## src/rtl/bip_control_unit.sv

```systemverilog
// Instruction-sequencing control unit for the BIP datapath: program counter, decode of the
// accumulator/ALU/data-RAM strobes, jumps, a conditional branch, halt and a retired counter.
module bip_control_unit #(
  parameter int unsigned bits_address = 11,
  parameter int unsigned bits_opcode  = 5,
  parameter int unsigned reset_vector = 0,
  parameter int unsigned bits_count   = 16
) (
  input  logic                              clk,
  input  logic                              reset,
  input  logic                              enable,
  input  logic [bits_opcode+bits_address-1:0] instruction,
  input  logic                              acc_zero,
  output logic [bits_address-1:0]           address_output,
  output logic [bits_address-1:0]           operand,
  output logic [1:0]                        sel_a,
  output logic                              sel_b,
  output logic                              op_sub,
  output logic                              wr_acc,
  output logic                              wr_ram,
  output logic                              rd_ram,
  output logic                              halted,
  output logic [bits_count-1:0]             instr_count
);

  localparam int unsigned InstrWidth = bits_opcode + bits_address;

  localparam logic [bits_opcode-1:0] OpHlt  = bits_opcode'(0);
  localparam logic [bits_opcode-1:0] OpSto  = bits_opcode'(1);
  localparam logic [bits_opcode-1:0] OpLd   = bits_opcode'(2);
  localparam logic [bits_opcode-1:0] OpLdi  = bits_opcode'(3);
  localparam logic [bits_opcode-1:0] OpAdd  = bits_opcode'(4);
  localparam logic [bits_opcode-1:0] OpAddi = bits_opcode'(5);
  localparam logic [bits_opcode-1:0] OpSub  = bits_opcode'(6);
  localparam logic [bits_opcode-1:0] OpSubi = bits_opcode'(7);
  localparam logic [bits_opcode-1:0] OpJmp  = bits_opcode'(8);
  localparam logic [bits_opcode-1:0] OpBnz  = bits_opcode'(9);

  localparam logic [1:0] SelAccRam = 2'd0;
  localparam logic [1:0] SelAccImm = 2'd1;
  localparam logic [1:0] SelAccAlu = 2'd2;

  typedef enum logic [0:0] {StRun, StHalt} state_e;

  state_e                  state_q, state_d;
  logic [bits_address-1:0] pc_q, pc_d;
  logic [bits_count-1:0]   count_q, count_d;

  logic [bits_opcode-1:0]  opcode;
  logic [bits_address-1:0] pc_inc;
  logic                    exec;

  assign opcode  = instruction[InstrWidth-1 -: bits_opcode];
  assign operand = instruction[bits_address-1:0];
  assign pc_inc  = pc_q + bits_address'(1);

  // Reset wins even combinationally, so no strobe leaks out during a reset cycle.
  assign exec = (state_q == StRun) && enable && !reset;

  // Strobe decode; everything stays at 0 when not executing.
  always_comb begin
    sel_a  = SelAccRam;
    sel_b  = 1'b0;
    op_sub = 1'b0;
    wr_acc = 1'b0;
    wr_ram = 1'b0;
    rd_ram = 1'b0;
    if (exec) begin
      case (opcode)
        OpSto: wr_ram = 1'b1;
        OpLd: begin
          rd_ram = 1'b1;
          wr_acc = 1'b1;
          sel_a  = SelAccRam;
        end
        OpLdi: begin
          wr_acc = 1'b1;
          sel_a  = SelAccImm;
        end
        OpAdd, OpSub: begin
          rd_ram = 1'b1;
          wr_acc = 1'b1;
          sel_a  = SelAccAlu;
          op_sub = (opcode == OpSub);
        end
        OpAddi, OpSubi: begin
          wr_acc = 1'b1;
          sel_a  = SelAccAlu;
          sel_b  = 1'b1;
          op_sub = (opcode == OpSubi);
        end
        default: ;
      endcase
    end
  end

  always_comb begin
    state_d = state_q;
    pc_d    = pc_q;
    count_d = count_q;
    if (exec) begin
      // HLT retires too, so the counter steps on every executed edge.
      count_d = (&count_q) ? count_q : count_q + bits_count'(1);
      case (opcode)
        OpHlt:   state_d = StHalt;
        OpJmp:   pc_d    = operand;
        OpBnz:   pc_d    = acc_zero ? pc_inc : operand;
        default: pc_d    = pc_inc;
      endcase
    end
  end

  always_ff @(posedge clk) begin
    if (reset) begin
      state_q <= StRun;
      pc_q    <= bits_address'(reset_vector);
      count_q <= '0;
    end else begin
      state_q <= state_d;
      pc_q    <= pc_d;
      count_q <= count_d;
    end
  end

  assign address_output = pc_q;
  assign instr_count    = count_q;
  assign halted         = (state_q == StHalt);

endmodule
```

## config.mk

```make
export PLATFORM = ihp-sg13g2
export DESIGN_NAME = bip_control_unit
export DESIGN_NICKNAME = d
export VERILOG_FILES = /design/src/rtl/bip_control_unit.sv
export SDC_FILE = /design/constraint.sdc
export NUM_CORES = 1
export LEC_CHECK = 0
export BUFFER_PORTS_ARGS = -buffer_cell sg13g2_buf_2
export CAP_MARGIN = 20
export CORE_UTILIZATION = 50
export DETAILED_ROUTE_END_ITERATION = 12
export PLACE_DENSITY_LB_ADDON = 0.12
export SETUP_SLACK_MARGIN = 0.5
export SYNTH_ARGS = -nofsm -noshare
export SYNTH_HDL_FRONTEND = slang
export SYNTH_SLANG_ARGS = --single-unit
```

## constraint.sdc

```tcl
create_clock -name clk -period 1.35 [get_ports clk]
set_clock_uncertainty 0.05 [all_clocks]
set_input_delay 0.2025 -clock clk [delete_from_list [all_inputs] [get_ports clk]]
set_output_delay 0.2025 -clock clk [all_outputs]
set_load 0.1 [all_outputs]
```

==> results.cfg, run 1 <==
[synthesis]
avgSynthCellArea_um2 = 14.5
syn_area_um2 = 3180
synth_ff_type = dfrbpq_1
synth_cells = 220
yosysSeqAreaShare_pct = 43.1
yosys.area.top_type = dfrbpq_1
yosysUniqueCellTypes = 31
synth_area_leaders = dfrbpq_1 (43%), o21ai_1 (6.6%), nor2_1 (6.2%), a21oi_1 (4.0%), and2_1 (3.4%)
ys_top_cells_by_count = dfrbpq_1 (28), nor2_1 (27), o21ai_1 (23)
yosysWarnings = 1
ys_seq_elements = 28
synth_top_area_share_pct = 43.1
synth_most_common_cell = dfrbpq_1

[grt]
antenna_found_initial = 0
grt_usage_pct = 8.83
grt_overflow = 0
grt_pass1_wl_um = 12700
grt_max_degree = 9
grt_pass1_vias = 1952

[worst_setup_path]
cp.required_ns = 1.10
r2r_cells = 10
crit_slowest_cell = dfrbpq_2
start_kind = register
r2r_end = instr_count[14]$_SDFFE_PP0P_
end_kind = output pin
slowest_delay_ns = 0.21
crit_end = sel_a[0]
worstSetupStartpoint = halted$_SDFFE_PP0P_
criticalPathCategory = register to output pin
reg2reg_slack_ns = -0.05
arrival_ns = 1.14
worstPathMaxFanout = 3
path_cells = nor2_2 -> and2_2 -> nand3_1 -> nor3_2 -> buf_16
r2r_start = halted$_SDFFE_PP0P_

[floorplanning]
die_w_um = 115
ios = 66
dieArea_um2 = 13200
core_um2 = 5990
initial_utilization_pct = 53.2
die_y_um = 115
num_tap_cells = 0
row_count = 20

[timing]
fin_crit_ns = 1.40
drv_fanout = 0
post-route-period-util_pct = 103
setup_slack_ns = -0.0467
slew_headroom_pct = 90.5
worst_hold_slack_ns = 0.191
final_hold_viol_count = 0
rsz0062_at_grt = true
setup_viol = 3
worst_slew_pin_slew_ns = 0.238
tns_ns = -0.128
max_freq_ghz = 0.716
final-max-slew-violation-count = 0

[routing]
drt_iter0_drc = 257
detail_route.vias_per_cell = 6.70
wire_per_inst_um = 34.6
dr.pass1.iters = 4
drc = 0
wirelength_um = 12500
vias = 2419
ant_nets = 0

[clock_network]
insertion_delay_ns = 0.21
clockBufferDepth = 2
root_buffer = buf_4
cts_sinks = 28
clk_pin_slew_ns = 0.06
cts_max_level = 2
numCtsBuffers = 5
cts_tree = built

[layout]
antenna_cells = 0
layout-drive-gt1-share_pct = 46.0
area_growth_pct = 80.7
stdcell_count = 361
fill_cells = 92
nNetsFinal = 381

[power]
power.density_nw_per_um2 = 309
vdd_drop_max_mv = 4.59
leakage_nw = 106

[run]
drv_cap = 0

[placed_design]
portBuffers = 65
dp.cells = 307
gp_congestion = 0.548
dpl.hpwl_um = 5380

[status]
status = complete, but fails checks
violations = setup timing

[hold_path]
holdCritPathClass = input port to register
logic make-up after synthesis:
kind of cell,share of synthesized area [%]
other,0.228
buffers and inverters,9.12
xor gates and xnor gates,2.74
DFF,43.1
and+or+nand+nor,29.9
AOI/OAI and AO/OA,14.9
stage by stage:
| stage | area, µm² | setup slack (ns) | total power, mW | utilization (%) |
|---|---|---|---|---|
| final | 5760 | -0.0467 | 1.78 | 96.1 |
| after global routing | 5760 | -0.115 | 1.82 | 96.1 |
| after CTS | 5220 | 0.0713 | 1.73 | 87.2 |
| after detailed placement | 4250 | 0.0659 | 1.37 | 71.0 |
| after global placement | 4250 | 0.0832 | 1.36 | 71.0 |
| after floorplan | 3530 | -0.277 | 1.31 | - |
layer usage:
layer	wire, µm	track usage (%)	up-vias
Metal5	36	0	-
Metal4	2090	0	5
Metal3	4500	13.0	266
Metal2	5850	23.6	1129
Metal1	-	-	1019
registers in the layout, indices dropped and copies added (netlist names):
signal and flops:
address_output 11, instr_count 16, halted 1
power breakdown:
| group | switching, mW | internal [mW] |
|---|---|---|
| sequential | 0.00761 | 1.13 |
| clock | 0.193 | 0.154 |
| combinational | 0.191 | 0.102 |
| total | 0.392 | 1.39 |
repair_timing:
action | 4_1_cts | 5_1_grt
setup buffers | 26 | 21
setup endpoints to repair | 62 | 55
pin swaps | 19 | 21
hold buffers | 0 | 0
gates resized for setup | 94 | 47
placed cells by master, fill, tap and decap left out, types with 6 or more instances in the layout:
master	count
buf_4	7
dfrbpq_2	28
buf_16	19
o21ai_1	23
and2_1	10
nor2_1	20
nor3_2	11
xnor2_1	6
inv_1	13
nand3_1	6
nand4_1	6
nand2_1	10
a21oi_2	7
buf_2	40
tiehi	28
a21oi_1	8
nor2_2	9
buf_8	33
buf_1	37
worst max-delay path: cells and delay by family, from the launching register on:
kind          cells  cell delay (ns)
simple gates      4             0.59
buf+inv           1             0.14
flops             1             0.21
layout make-up:
| type | count | area (µm²) | share of cell area [%] |
|---|---|---|---|
| Timing Repair Buffer | 129 | 2290 | 39.7 |
| Sequential cell | 28 | 1420 | 24.7 |
| Inverter | 13 | 70.8 | 1.23 |
| Multi-Input combinational cell | 156 | 1690 | 29.3 |
| Tie cell | 28 | 203 | 3.53 |
| Clock buffer | 7 | 87.1 | 1.51 |
how the worst min path moves through the flow:
stage	start	end	slack (ns)	depth (start not counted)
finish	enable	halted$_SDFFE_PP0P_	0.19	3
global route	enable	halted$_SDFFE_PP0P_	0.18	3
CTS	enable	halted$_SDFFE_PP0P_	0.15	3
detailed placement	instr_count[9]$_SDFFE_PP0P_	instr_count[9]$_SDFFE_PP0P_	0.24	2
global placement	instr_count[9]$_SDFFE_PP0P_	instr_count[9]$_SDFFE_PP0P_	0.24	2
floorplan	enable	halted$_SDFFE_PP0P_	0.27	2
No activity file was read; power rests on OpenSTA's default activity.
==> run 2, diff against run 1 <==
CORE_ASPECT_RATIO = 1.5   (was default)
clock period = 1.5 ns   (was 1.35 ns; I/O delays follow)
==> results.cfg, run 2 (synthesis gave the netlist of run 1 again) <==
[floorplanning]
core_um2 = 6120
row_count = 25
num_tap_cells = 0
die_w_um = 100
die_y_um = 133
dieArea_um2 = 13300
initial_utilization_pct = 52.0
ios = 66

[routing]
drt_iter0_drc = 166
ant_nets = 0
vias = 2028
wire_per_inst_um = 24.3
detail_route.vias_per_cell = 5.70
dr.pass1.iters = 4
wirelength_um = 8640
drc = 0

[timing]
fin_crit_ns = 1.31
drv_fanout = 0
setup_slack_ns = 0.190
max_freq_ghz = 0.763
post-route-period-util_pct = 87.4
final_hold_viol_count = 0
worst_slew_pin_slew_ns = 0.221
rsz0062_at_grt = true
slew_headroom_pct = 91.2
final-max-slew-violation-count = 0
worst_hold_slack_ns = 0.182
setup_viol = 0

[layout]
finalInstanceArea_um2 = 4970
antenna_cells = 0
final_common_cell = buf_2
nNetsFinal = 375
layout-drive-gt1-share_pct = 42.4
largest_reg_flops = 16
area_growth_pct = 56.0
final_cell_mix = buf_2 (57), buf_1 (42), tiehi (28), dfrbpq_2 (24), o21ai_1 (23)

[worst_setup_path]
worstPathMaxFanout = 3
arrival_ns = 1.04
end_kind = output pin
criticalPathCategory = register to output pin
cp.required_ns = 1.22
start_kind = register

[hold_path]
holdCritPathClass = input port to register

[power]
total_power_mw = 1.56
power.density_nw_per_um2 = 313
leakage_nw = 116
vdd_drop_max_mv = 2.78

[placed_design]
dpl.hpwl_um = 5810
dp_worst_setup_slack_ns = 0.107
portBuffers = 65
post_dp_cell_area_um2 = 4230
gp_congestion = 0.535

[clock_network]
insertion_delay_ns = 0.20
cts_sinks = 28
clockBufferDepth = 2
root_buffer = buf_4
numCtsBuffers = 5
cts_max_level = 2
cts_tree = built
clk_pin_slew_ns = 0.05

[status]
status = finished clean

[grt]
antenna_found_initial = 0
grt_pass1_wl_um = 12300
grt_overflow = 0
grt_pass1_vias = 1844
grt_max_degree = 9
grt_usage_pct = 8.53

[run]
drv_cap = 0
run 2: changes by cell type in the layout (fill, tap and decap cells not counted), moves of 3 or more:
cell | previous run | this run
buf_8 | 33 | 11
buf_2 | 40 | 57
dfrbpq_2 | 28 | 24
a21oi_1 | 8 | 11
dfrbpq_1 | 0 | 4
buf_16 | 19 | 7
buf_1 | 37 | 42
buf_4 | 7 | 14
a21oi_2 | 7 | 4
run 2: layer usage:
metal	share of wire [%]	routed length [µm]	track usage (%)
Metal2	60	5140	24.8
Metal5	0	0	0
Metal4	6.2	539	0.390
Metal3	34	2960	10.4
run 2: cell type report:
type	instances	area, µm²
Fill cell	252	1160
Multi-Input combinational cell	156	1670
Tie cell	28	203
Sequential cell	28	1420
Inverter	13	70.8
Timing Repair Buffer	123	1510
Clock buffer	8	94.3
run 2: repair_timing:
item / in CTS / in global routing
cloned: 0 / 0
hold buffers: 0 / 0
resized for setup: 19 / 43
endpoints found under the setup margin: 34 / 49
pin swaps: 26 / 27
setup buffers: 35 / 9
run 2: worst paths after layout:
| kind | slack, ns | end | startpoint | cells past startpoint |
|---|---|---|---|---|
| min reg2reg | 0.26 | instr_count[9]$_SDFFE_PP0P_ | instr_count[9]$_SDFFE_PP0P_ | 2 |
| max reg2reg | 0.25 | instr_count[12]$_SDFFE_PP0P_ | instr_count[2]$_SDFFE_PP0P_ | 8 |
| max | 0.19 | wr_ram | halted$_SDFFE_PP0P_ | 6 |
| min | 0.18 | address_output[5]$_SDFFE_PP0P_ | reset | 2 |
run 2: report_power, final:
| part | total (mW) | internal (mW) | switching [mW] |
|---|---|---|---|
| registers | 1.02 | 1.02 | 0.00360 |
| logic | 0.214 | 0.0628 | 0.151 |
| clock network | 0.320 | 0.146 | 0.173 |
| total | 1.56 | 1.23 | 0.328 |
run 2: stage by stage:
stage / util [%] / cells / TNS (ns)
finish: 81.1 / 356 / 0
global route: 81.1 / 356 / 0
CTS: 76.0 / 347 / 0
detailed placement: 69.1 / 304 / 0
global placement: 69.1 / 304 / 0
floorplan: - / 247 / -0.220
run 2: worst max-delay path, cell delays in order (launching register included):
cell and delay, ns:
dfrbpq_2 0.20, nor2_2 0.05, and2_2 0.12, nand3_1 0.14
buf_2 0.12, nor2b_2 0.09, buf_16 0.11
